### src/rtl/uart_tx_framer.sv
//-----------------------------------------------------------------------------
// uart_tx_framer
//
// UART transmit framer. A byte offered on a single-cycle Data_Valid strobe
// while the framer is idle is latched and sent as: one start bit (0), data
// bits LSB first, an optional parity bit and one stop bit (1). Every bit is
// held for Prescale clock cycles, which matches the oversampling ratio used
// by the receive path.
//
// Ports
//   CLK         in   1           system clock, rising edge
//   RST         in   1           synchronous reset, active low
//   P_DATA      in   DATA_WIDTH  parallel data, sampled on acceptance
//   Data_Valid  in   1           request strobe, accepted when Busy is low
//   PAR_EN      in   1           1 = insert parity bit (sampled on acceptance)
//   PAR_TYP     in   1           0 = even, 1 = odd (sampled on acceptance)
//   Prescale    in   6           clock cycles per bit, 0 is treated as 1
//   TX_OUT      out  1           serial line, registered, idles high
//   Busy        out  1           registered, high for the whole frame
//
// Configuration
//   UART_TX_PARITY_EN  defined   : PARITY state and parity generation exist.
//                      undefined : PAR_EN / PAR_TYP are ignored, frames never
//                                  carry a parity bit.
//-----------------------------------------------------------------------------
`timescale 1ns/1ps

module uart_tx_framer #(
  parameter int DATA_WIDTH = 8
) (
  input  logic                  CLK,
  input  logic                  RST,
  input  logic [DATA_WIDTH-1:0] P_DATA,
  input  logic                  Data_Valid,
  input  logic                  PAR_EN,
  input  logic                  PAR_TYP,
  input  logic [5:0]            Prescale,
  output logic                  TX_OUT,
  output logic                  Busy
);

  localparam int BIT_W = (DATA_WIDTH > 1) ? $clog2(DATA_WIDTH) : 1;

  typedef enum logic [2:0] {
    ST_IDLE   = 3'd0,
    ST_START  = 3'd1,
    ST_DATA   = 3'd2,
`ifdef UART_TX_PARITY_EN
    ST_PARITY = 3'd3,
`endif
    ST_STOP   = 3'd4
  } state_t;

`ifdef UART_TX_PARITY_EN
  // Parity over the latched data word: even = XOR, odd = XNOR.
  function automatic logic calc_parity(input logic [DATA_WIDTH-1:0] data,
                                       input logic                  odd);
    calc_parity = odd ? ~(^data) : (^data);
  endfunction
`endif

  state_t                  state_r;
  state_t                  state_s;
  logic [5:0]              edge_cnt_r;
  logic [5:0]              edge_cnt_s;
  logic [BIT_W-1:0]        bit_cnt_r;
  logic [BIT_W-1:0]        bit_cnt_s;
  logic [DATA_WIDTH-1:0]   data_r;
  logic [5:0]              prescale_r;
  logic                    tx_out_r;
  logic                    tx_out_s;
  logic                    busy_r;
  logic                    busy_s;
  logic                    accept_s;
  logic                    bit_end_s;
  logic                    last_bit_s;
`ifdef UART_TX_PARITY_EN
  logic                    par_en_r;
  logic                    par_typ_r;
`else
  // Parity controls have no function in this build.
  logic                    unused_par_s;
  assign unused_par_s = PAR_EN ^ PAR_TYP;
`endif

  assign accept_s   = (state_r == ST_IDLE) && Data_Valid;
  // prescale_r is never 0, so P-1 cannot underflow.
  assign bit_end_s  = (edge_cnt_r == (prescale_r - 6'd1));
  assign last_bit_s = (bit_cnt_r == BIT_W'(DATA_WIDTH - 1));

  // Frame parameter capture on acceptance; later input changes are ignored.
  always_ff @(posedge CLK) begin
    if (!RST) begin
      data_r     <= '0;
      prescale_r <= 6'd1;
`ifdef UART_TX_PARITY_EN
      par_en_r   <= 1'b0;
      par_typ_r  <= 1'b0;
`endif
    end else if (accept_s) begin
      data_r     <= P_DATA;
      prescale_r <= (Prescale == 6'd0) ? 6'd1 : Prescale;
`ifdef UART_TX_PARITY_EN
      par_en_r   <= PAR_EN;
      par_typ_r  <= PAR_TYP;
`endif
    end else begin
      data_r     <= data_r;
      prescale_r <= prescale_r;
`ifdef UART_TX_PARITY_EN
      par_en_r   <= par_en_r;
      par_typ_r  <= par_typ_r;
`endif
    end
  end

  // FSM state register.
  always_ff @(posedge CLK) begin
    if (!RST) begin
      state_r <= ST_IDLE;
    end else begin
      state_r <= state_s;
    end
  end

  // FSM next-state logic: every non-idle state lasts exactly one bit time.
  always_comb begin
    state_s = state_r;
    case (state_r)
      ST_IDLE: begin
        if (Data_Valid) state_s = ST_START;
        else            state_s = ST_IDLE;
      end
      ST_START: begin
        if (bit_end_s) state_s = ST_DATA;
        else           state_s = ST_START;
      end
      ST_DATA: begin
        if (bit_end_s && last_bit_s) begin
`ifdef UART_TX_PARITY_EN
          state_s = par_en_r ? ST_PARITY : ST_STOP;
`else
          state_s = ST_STOP;
`endif
        end else begin
          state_s = ST_DATA;
        end
      end
`ifdef UART_TX_PARITY_EN
      ST_PARITY: begin
        if (bit_end_s) state_s = ST_STOP;
        else           state_s = ST_PARITY;
      end
`endif
      ST_STOP: begin
        if (bit_end_s) state_s = ST_IDLE;
        else           state_s = ST_STOP;
      end
      default: state_s = ST_IDLE;
    endcase
  end

  // Edge and bit counter next values.
  always_comb begin
    edge_cnt_s = edge_cnt_r;
    bit_cnt_s  = bit_cnt_r;
    if (state_r == ST_IDLE) begin
      edge_cnt_s = 6'd0;
    end else if (bit_end_s) begin
      edge_cnt_s = 6'd0;
    end else begin
      edge_cnt_s = edge_cnt_r + 6'd1;
    end
    if (state_r != ST_DATA) begin
      bit_cnt_s = '0;
    end else if (bit_end_s) begin
      bit_cnt_s = last_bit_s ? '0 : (bit_cnt_r + BIT_W'(1));
    end else begin
      bit_cnt_s = bit_cnt_r;
    end
  end

  // Counter registers.
  always_ff @(posedge CLK) begin
    if (!RST) begin
      edge_cnt_r <= 6'd0;
      bit_cnt_r  <= '0;
    end else begin
      edge_cnt_r <= edge_cnt_s;
      bit_cnt_r  <= bit_cnt_s;
    end
  end

  // FSM output logic, decoded from the next state so the registered line
  // shows the start bit in the same cycle Busy rises.
  always_comb begin
    tx_out_s = 1'b1;
    busy_s   = 1'b0;
    case (state_s)
      ST_IDLE: begin
        tx_out_s = 1'b1;
        busy_s   = 1'b0;
      end
      ST_START: begin
        tx_out_s = 1'b0;
        busy_s   = 1'b1;
      end
      ST_DATA: begin
        tx_out_s = data_r[bit_cnt_s];
        busy_s   = 1'b1;
      end
`ifdef UART_TX_PARITY_EN
      ST_PARITY: begin
        tx_out_s = calc_parity(data_r, par_typ_r);
        busy_s   = 1'b1;
      end
`endif
      ST_STOP: begin
        tx_out_s = 1'b1;
        busy_s   = 1'b1;
      end
      default: begin
        tx_out_s = 1'b1;
        busy_s   = 1'b0;
      end
    endcase
  end

  // Output flops keep the serial line glitch-free.
  always_ff @(posedge CLK) begin
    if (!RST) begin
      tx_out_r <= 1'b1;
      busy_r   <= 1'b0;
    end else begin
      tx_out_r <= tx_out_s;
      busy_r   <= busy_s;
    end
  end

  assign TX_OUT = tx_out_r;
  assign Busy   = busy_r;

endmodule

### config.mk
export PLATFORM = ihp-sg13g2
export DESIGN_NAME = uart_tx_framer
export DESIGN_NICKNAME = d
export VERILOG_FILES = /design/src/rtl/uart_tx_framer.sv
export SDC_FILE = /design/constraint.sdc
export NUM_CORES = 1
export LEC_CHECK = 0
export ABC_AREA = 1
export BUFFER_PORTS_ARGS = -buffer_cell sg13g2_buf_2
export CAP_MARGIN = 10
export CELL_PAD_IN_SITES_DETAIL_PLACEMENT = 1
export CELL_PAD_IN_SITES_GLOBAL_PLACEMENT = 1
export CORE_AREA = 18 18 97 100
export CTS_BUF_LIST = sg13g2_buf_8
export DETAILED_ROUTE_END_ITERATION = 10
export DIE_AREA = 0 0 115 118
export PLACE_DENSITY = 0.77
export SLEW_MARGIN = 10
export SYNTH_ARGS = -nofsm -noshare
export SYNTH_HDL_FRONTEND = slang
export SYNTH_SLANG_ARGS = --single-unit
### constraint.sdc
create_clock -name CLK -period 4.2 [get_ports CLK]
set_clock_uncertainty 0.15 [all_clocks]
set_input_delay 1.26 -clock CLK [delete_from_list [all_inputs] [get_ports CLK]]
set_output_delay 1.26 -clock CLK [all_outputs]
set_load 0.03 [all_outputs]
==> results of run 1 <==
## final timing paths
path,depth (start not counted),from,slack (ns),to
hold reg to reg,2,data_r[1],0.14,data_r[1]
setup reg to reg,17,prescale_r[1],2.50,TX_OUT
setup / recovery,7,Data_Valid,1.71,data_r[4]
hold / removal,2,data_r[1],0.14,data_r[1]
## sequential cells by signal (all words and copies together), names as in the netlist
signal	flops
state_r	3
data_r	8
bit_cnt_r	3
prescale_r	6
Busy	1
edge_cnt_r	6
TX_OUT	1
## cell families (layout without fill, tap and decap cells)
logic type / after synthesis / count (layout)
AOI/OAI and AO/OA: 31 / 31
xor gates and xnor gates: 5 / 5
buffers and inverters: 36 / 60
DFF: 28 / 28
other: 1 / 28
and+or+nand+nor: 90 / 90
## layout make-up
| cell class | instances | area [µm²] |
|---|---|---|
| inverters | 33 | 187 |
| clock buffers | 5 | 118 |
| tie cells | 28 | 203 |
| flip-flops and latches | 28 | 1370 |
| multi-input cells | 126 | 1130 |
| fillers | 470 | 3040 |
| repair buffers | 22 | 192 |
## metrics by stage
| stage | power (mW) | util [%] | cells |
|---|---|---|---|
| after global routing | 0.653 | 51.3 | 242 |
| after detailed placement | 0.478 | 49.4 | 237 |
| after CTS | 0.630 | 51.3 | 242 |
| after global placement | 0.476 | 49.4 | 237 |
| final | 0.623 | 51.3 | 242 |
| after floorplan | 0.455 | - | 218 |
## routing by layer
layer | up-vias | part of all wire, % | routed length [µm]
Metal5 | - | 0 | 0
Metal4 | 0 | 0.40 | 18
Metal3 | 6 | 42 | 1870
Metal2 | 479 | 58 | 2610
Metal1 | 705 | - | -
## synth_stat cells (all sizes together)
cell    instances  area (µm²)
buf             3        21.8
nor2b           4        39.9
and2            1        10.9
dfrbpq         28        1370
a21oi          15         136
nor4            1        10.9
a21o            1        12.7
nand4           1        10.9
tiehi           1        7.26
inv            33         187
or2             2        18.1
o21ai          15         136
nand3b          1        12.7
xor2            1        14.5
nor3            9        81.6
nand3          16         145
nor2           21         167
xnor2           4        58.1
nand2          33         269
nand2b          1        9.07
## worst min-delay path: stages (launching register included)
cell and delay, ns:
dfrbpq_1 0.17, inv_1 0.04, a21oi_1 0.05
## report_power, final
part | total [mW] | internal (mW) | switching (mW)
Clock | 0.149 | 0.0879 | 0.0614
Combinational | 0.0789 | 0.0298 | 0.0492
Sequential | 0.395 | 0.388 | 0.00745
==> impl_metrics.py, run 1 <==
metrics = {
    "placed_design": {
        "io_buffers": 18,
        "dp_hpwl_um": 3690,
        "dp_slack_ns": 1.52,
        "placedInstanceArea_mm2": 0.00309,
        "gp_congestion": 0.500,
    },
    "sta": {
        "worstMarginPinSlew_ns": 0.313,
        "hold_violations": 0,
        "final_max_slew_viol_count": 0,
        "finalSetupViolCount": 0,
        "slew_headroom_pct": 87.5,
        "drv_fanout": 0,
        "period_share_pct": 59.3,
        "finalCriticalPeriod_ns": 2.49,
        "fin_setup_tns_ns": 0,
        "rsz0062_at_grt": "false",
        "setup_ws_ns": 1.71,
        "hold_ws_ns": 0.144,
        "max_freq_mhz": 401,
    },
    "run": {
        "drv_cap": 0,
    },
    "clock_tree": {
        "cts_max_level": 2,
        "clk_pin_slew_ns": 0.03,
        "clock-sinks": 28,
        "clock_path_buffers": 2,
        "cts_resized": 0,
        "cts-hold-fix-buffers": 0,
        "insertion_delay_ns": 0.14,
        "cts_setup_buffers": 0,
        "cts_buffers": 5,
        "cts_root_buffer": "buf_8",
        "cts_tree": "built",
    },
    "cells_and_area": {
        "final_cell_mix": "inv_1 (31), dfrbpq_1 (28), tiehi (28)",
        "drive_gt1_share_pct": 16.1,
        "layout_commonest_cell": "inv_1",
        "syn2layout_area_growth_pct": 17.8,
        "fin_nets": 263,
        "antennaDiodeCount": 0,
        "post-route-cell-area_mm2": 0.00320,
    },
    "pwr": {
        "powerDensity_mw_per_mm2": 195,
        "p_leak_nw": 176,
        "vdd_ir_drop_max_uv": 1260,
    },
    "global_route": {
        "grt_first_pass_wirelength_um": 7830,
        "grt-ovfl-total": 0,
        "use_metal4_pct": 0,
        "grt_max_degree": 9,
        "grt_pass1_vias": 1371,
        "metal3_usage_pct": 8.27,
        "busiest_layer": "Metal2",
        "grt_util_metal2_pct": 12.9,
        "antenna_found_initial": 0,
        "gr-usage-all-layers_pct": 5.20,
    },
    "worst_setup_path": {
        "slowest_delay_ns": 0.28,
        "critical_path.endpoint_type": "flip-flop",
        "cpMostUsedCell": "buf_1",
        "arrival_ns": 2.36,
        "start_kind": "input port",
        "timing.critical_path.buf_inv": 4,
        "cp_slowest_cell": "nor2b_1",
        "cp_cell_sequence": "buf_2 -> nor2b_1 -> inv_1 -> buf_1 -> buf_1 -> o21ai_1 -> a21oi_1",
        "worstPathMaxFanout": 8,
        "crit_required_ns": 4.07,
        "cp_top_family": "buffers and inverters",
        "critPathKind": "in2reg",
    },
    "detailed_routing": {
        "wl_per_cell_um": 18.6,
        "postRouteAntennaNets": 0,
        "firstDrtPassIters": 4,
        "drt-initial-drc-count": 27,
        "num_vias": 1190,
        "wl_um": 4510,
        "drc_errors": 0,
        "viasPerCell": 4.92,
    },
    "synthesis": {
        "postSynthCellCount": 191,
        "synth_comb_area_leader": "simple AND/OR/NAND/NOR gates",
        "synth_cell_type_count": 25,
        "synth-compound-area-share_pct": 10.5,
        "syn_area_mm2": 0.00272,
        "ys_seq_area_share_pct": 50.4,
        "synth-xor-area-share_pct": 2.67,
        "synth-simple-area-share_pct": 28.5,
        "synth_mux_area_share_pct": 0,
        "avgSynthCellArea_um2": 14.2,
        "yosys_warnings": 1,
        "ys_seq_elements": 28,
    },
    "floorplan": {
        "initial_core_util_pct": 43.5,
        "rows": 21,
        "die-area_mm2": 0.0136,
        "num_io_pins": 21,
        "die-height_um": 118,
        "fp.dieW_um": 115,
        "well_tap_count": 0,
        "core_mm2": 0.00625,
    },
    "status": {
        "status": "completed",
    },
    "min_path": {
        "hold_path_class": "reg2reg",
    },
}
No activity file was read; power rests on OpenSTA's default activity.
==> run 2, diff against run 1 <==
clock period = 2.3 ns   (was 4.2 ns; I/O delays follow)
==> impl_metrics.py, run 2 (synthesis results as in run 1) <==
metrics = {
    "floorplan": {
        "fp.dieW_um": 115,
        "well_tap_count": 0,
        "num_io_pins": 21,
        "rows": 21,
        "die-area_mm2": 0.0136,
        "core_mm2": 0.00625,
        "initial_core_util_pct": 43.5,
        "die-height_um": 118,
    },
    "worst_setup_path": {
        "cp_top_family": "simple AND/OR/NAND/NOR gates",
        "cp_cell_sequence": "nor2_2 -> nand2_2 -> nor2_2 -> nand2_1 -> nand2_2 -> nand2_2 -> nor2_2 -> nand2_2 -> nor2_2 -> nor2_1 -> inv_2 -> nand2_2 -> nand2_1 -> nand3_1 -> nand3_1 -> nand3_1 -> nand2_1",
        "timing.critical_path.buf_inv": 1,
        "start_kind": "flip-flop",
        "r2r_end": "TX_OUT",
        "r2r_cells": 17,
        "critPathKind": "reg2reg",
        "cpMostUsedCell": "nand2_2",
        "cp_slowest_cell": "dfrbpq_1",
        "rrSetupSlack_ns": 0.57,
        "worstPathMaxFanout": 5,
        "crit_required_ns": 2.18,
        "startpoint": "prescale_r[1]",
        "critical_path.endpoint_type": "flip-flop",
        "arrival_ns": 1.60,
        "slowest_delay_ns": 0.22,
        "r2r_start": "prescale_r[1]",
    },
    "placed_design": {
        "io_buffers": 18,
        "placedInstanceArea_mm2": 0.00310,
        "dp_hpwl_um": 3750,
        "gp_congestion": 0.489,
        "dp_cells": 239,
    },
    "sta": {
        "slew_headroom_pct": 90.1,
        "hold_violations": 0,
        "rsz0062_at_grt": "false",
        "drv_fanout": 0,
        "final_max_slew_viol_count": 0,
        "finalCriticalPeriod_ns": 1.73,
        "fin_setup_tns_ns": 0,
        "period_share_pct": 75.2,
        "finalSetupViolCount": 0,
        "hold_ws_ns": 0.142,
        "max_freq_mhz": 579,
        "worstMarginPinSlew_ns": 0.249,
    },
    "clock_tree": {
        "clock-sinks": 28,
        "cts_resized": 0,
        "clk_pin_slew_ns": 0.03,
        "cts_setup_buffers": 0,
        "insertion_delay_ns": 0.14,
        "cts-hold-fix-buffers": 0,
        "cts_root_buffer": "buf_8",
        "cts_tree": "built",
        "cts_max_level": 2,
        "clock_path_buffers": 2,
        "cts_buffers": 5,
    },
    "cells_and_area": {
        "syn2layout_area_growth_pct": 18.3,
        "largest_reg_flops": 8,
        "largest-register": "data_r",
        "fin_nets": 265,
        "fill_cells": 459,
        "fin_cells": 244,
        "antennaDiodeCount": 0,
        "final_cell_mix": "inv_1 (31), dfrbpq_1 (28), tiehi (28)",
        "drive_gt1_share_pct": 16.0,
        "reg.largest.list": "data_r (8), edge_cnt_r (6), prescale_r (6)",
        "post-route-cell-area_mm2": 0.00322,
        "layout_commonest_cell": "inv_1",
    },
    "detailed_routing": {
        "postRouteAntennaNets": 0,
        "num_vias": 1213,
        "drt-initial-drc-count": 37,
        "firstDrtPassIters": 3,
        "drc_errors": 0,
        "wl_um": 4500,
        "viasPerCell": 4.97,
        "wl_per_cell_um": 18.4,
    },
    "global_route": {
        "grt_first_pass_wirelength_um": 7690,
        "antenna_found_initial": 0,
        "grt_max_degree": 9,
        "grt_pass1_vias": 1345,
        "grt-ovfl-total": 0,
        "gr-usage-all-layers_pct": 5.11,
    },
    "min_path": {
        "min_delay_path_depth": 2,
        "hold_path.startpoint": "data_r[2]",
        "hold_path_end": "data_r[2]",
        "hold_path_class": "reg2reg",
    },
    "run": {
        "drv_cap": 0,
    },
    "pwr": {
        "vdd_ir_drop_max_uv": 3550,
        "powerDensity_mw_per_mm2": 354,
        "p_leak_nw": 177,
    },
    "status": {
        "status": "completed",
    },
}
==> run 2: cell count changes in the layout (fill, tap and decap cells not counted), sizes merged <==
cell and change:
buf +2
==> run 2: worst max-delay path by stage <==
| stage | endpoint | cells after the start |
|---|---|---|
| after floorplan | data_r[0] | 5 |
| after global placement | TX_OUT | 17 |
| after detailed placement | TX_OUT | 17 |
| after CTS | TX_OUT | 17 |
| after global routing | TX_OUT | 17 |
| final | TX_OUT | 17 |
==> run 2: worst reg2reg max path: stages, from the launching register on <==
cell      delay, ns
dfrbpq_1       0.22
nor2_2         0.11
nand2_2        0.08
nor2_2         0.08
nand2_1        0.08
nand2_2        0.05
nand2_2        0.05
nor2_2         0.12
nand2_2        0.09
nor2_2         0.07
nor2_1         0.07
inv_2          0.06
nand2_2        0.09
nand2_1        0.05
nand3_1        0.07
nand3_1        0.06
nand3_1        0.08
nand2_1        0.05
==> run 2: metal layers <==
layer | vias up | GRT usage [%] | wire length, µm
Metal3 | 2 | 8.38 | 1920
Metal4 | 0 | 0 | 19
Metal5 | - | 0 | 0
Metal2 | 498 | 12.4 | 2560
Metal1 | 713 | - | -
==> run 2: stage by stage <==
| stage | power, mW | utilization (%) | worst slack, ns |
|---|---|---|---|
| 3_3_place_gp | 0.870 | 49.6 | 0.614 |
| 2_1_floorplan | 0.830 | - | 0.726 |
| 3_5_place_dp | 0.875 | 49.6 | 0.561 |
| 4_1_cts | 1.15 | 51.5 | 0.545 |
| 6_report | 1.14 | 51.5 | 0.571 |
| 5_1_grt | 1.19 | 51.5 | 0.382 |
==> run 2: final cells by class <==
cell class,instances,area (µm²),share of cell area [%]
Tie cell,28,203,6.31
Sequential cell,28,1370,42.6
Clock buffer,5,118,3.66
Timing Repair Buffer,24,207,6.43
Inverter,33,187,5.81
Multi-Input combinational cell,126,1130,35.2
==> run 2: power by group <==
| group | switching (mW) | internal (mW) |
|---|---|---|
| sequential | 0.0131 | 0.708 |
| combinational | 0.0918 | 0.0556 |
| clock | 0.109 | 0.161 |
==> run 3, diff against run 2 <==
CORE_AREA = 18 18 101 104   (was 18 18 97 100)
DIE_AREA = 0 0 119 122   (was 0 0 115 118)
PLACE_DENSITY = 0.73   (was 0.77)
clock period = 1.4 ns   (was 2.3 ns; I/O delays follow)
==> impl_metrics.py, run 3 (synthesis results as in run 1) <==
metrics = {
    "sta": {
        "finalSetupViolCount": 13,
        "period_share_pct": 120,
        "rsz0062_at_grt": "true",
        "final_max_slew_viol_count": 0,
        "setup_ws_ns": -0.286,
        "slew_headroom_pct": 93.1,
        "hold_violations": 0,
        "finalCriticalPeriod_ns": 1.69,
        "worstMarginPinSlew_ns": 0.172,
        "drv_fanout": 0,
        "max_freq_mhz": 593,
        "fin_setup_tns_ns": -1.27,
    },
    "cells_and_area": {
        "fin_nets": 307,
        "syn2layout_area_growth_pct": 35.0,
        "antennaDiodeCount": 0,
        "largest-register": "data_r",
        "largest_reg_flops": 8,
        "layout_commonest_cell": "buf_1",
        "reg.largest.list": "data_r (8), edge_cnt_r (6), prescale_r (6)",
        "fin_util_pct": 53.5,
        "final_cell_mix": "buf_1 (36), inv_1 (31), buf_2 (29)",
        "drive_gt1_share_pct": 25.6,
    },
    "floorplan": {
        "die-height_um": 122,
        "fp.dieW_um": 119,
        "num_io_pins": 21,
        "initial_core_util_pct": 39.6,
        "die-area_mm2": 0.0145,
        "core_mm2": 0.00687,
        "rows": 22,
        "well_tap_count": 0,
    },
    "run": {
        "drv_cap": 0,
    },
    "clock_tree": {
        "cts_max_level": 2,
        "cts_tree": "built",
        "insertion_delay_ns": 0.14,
        "cts-hold-fix-buffers": 0,
        "cts_buffers": 5,
        "clock_path_buffers": 2,
        "cts_root_buffer": "buf_8",
        "clock-sinks": 28,
        "clk_pin_slew_ns": 0.03,
    },
    "pwr": {
        "p_comb_share_pct": 15.4,
        "powerDensity_mw_per_mm2": 531,
        "vdd_ir_drop_max_uv": 7500,
        "power.switching_mw": 0.389,
        "totalPowerFinal_mw": 1.95,
        "p_leak_nw": 182,
        "clockPowerShare_pct": 23.9,
        "switching_share_pct": 19.9,
        "intPower_mw": 1.56,
        "seqPwrFrac_pct": 60.7,
    },
    "global_route": {
        "grt_first_pass_wirelength_um": 8540,
        "metal3_usage_pct": 8.20,
        "antenna_found_initial": 0,
        "busiest_layer": "Metal2",
        "gr-usage-all-layers_pct": 5.40,
        "grt_pass1_vias": 1479,
        "use_metal4_pct": 0,
        "grt_max_degree": 9,
        "grt-ovfl-total": 0,
        "grt_util_metal2_pct": 14.3,
    },
    "detailed_routing": {
        "firstDrtPassIters": 4,
        "viasPerCell": 4.77,
        "drt-initial-drc-count": 44,
        "wl_metal3_um": 2210,
        "routedLengthmetal2_um": 2960,
        "wl_um": 5210,
        "dr_wl_metal4_um": 38,
        "num_vias": 1379,
        "drc_errors": 0,
        "wl_per_cell_um": 18.0,
        "postRouteAntennaNets": 0,
    },
    "worst_setup_path": {
        "crit_required_ns": 1.28,
        "worstPathMaxFanout": 4,
        "start_kind": "flip-flop",
        "critPathKind": "reg2reg",
        "arrival_ns": 1.56,
        "critical_path.endpoint_type": "flip-flop",
        "r2r_start": "prescale_r[1]",
        "startpoint": "prescale_r[1]",
    },
    "min_path": {
        "hold_path.startpoint": "data_r[3]",
        "hold_path_class": "reg2reg",
    },
    "status": {
        "violations": "setup timing",
        "status": "finished, violations left",
    },
    "placed_design": {
        "io_buffers": 18,
        "dp_hpwl_um": 4100,
        "gp_congestion": 0.497,
    },
}
==> run 3: worst max-delay path, cell delays in order (launching register included) <==
cell and delay [ns]:
dfrbpq_2 0.20, nor2_2 0.10, nand2_2 0.08, nor2_2 0.09, nand2_2 0.06, nand2b_1 0.05, nand2_2 0.05, nand2_2 0.04
nor2_2 0.05, nand2_2 0.04, buf_2 0.08, buf_2 0.08, inv_4 0.03, nor3_2 0.11, buf_1 0.10, nand3_1 0.08
nand3_1 0.06, nand3_1 0.09, nand2_1 0.04
==> run 3: timing repair <==
action | CTS | global route
resized for setup | 12 | 20
setup endpoints to repair | 7 | 14
pin swaps | 9 | 20
setup buffers | 8 | 5
==> run 3: per-layer routing <==
| layer | vias to the layer above | share of wire (%) |
|---|---|---|
| Metal1 | 799 | - |
| Metal2 | 572 | 57 |
| Metal3 | 8 | 42 |
| Metal4 | 0 | 0.73 |
| Metal5 | - | 0 |
==> run 3: worst paths after layout <==
path	depth (start not counted)	slack, ns	to
max	18	-0.29	TX_OUT
min	2	0.15	data_r[3]
min reg2reg	2	0.15	data_r[3]
max reg2reg	18	-0.29	TX_OUT
==> run 3: power by group through the flow <==
stage                     combinational (mW)  sequential, mW  clock (mW)
after detailed placement               0.281            1.19           0
after floorplan                        0.165            1.20           0
after global placement                 0.272            1.19           0
after CTS                              0.291            1.18       0.482
after global routing                   0.342            1.19       0.514
final                                  0.300            1.18       0.466
==> run 3: layout make-up <==
class                   instances  area, µm²
fillers                       523       3190
flip-flops and latches         28       1380
multi-input cells             126       1220
repair buffers                 66        539
tie cells                      28        203
inverters                      33        196
clock buffers                   5        118
clock inverters                 3       16.3
==> run 3: stage by stage <==
stage	hold slack, ns	setup WS [ns]	std cells	cell area [µm²]
6_report	0.147	-0.286	289	3670
5_1_grt	0.168	-0.429	289	3670
4_1_cts	0.154	-0.234	287	3580
3_5_place_dp	0.144	-0.266	275	3370
3_3_place_gp	0.131	-0.235	275	3370
2_1_floorplan	0.118	-0.120	218	2920
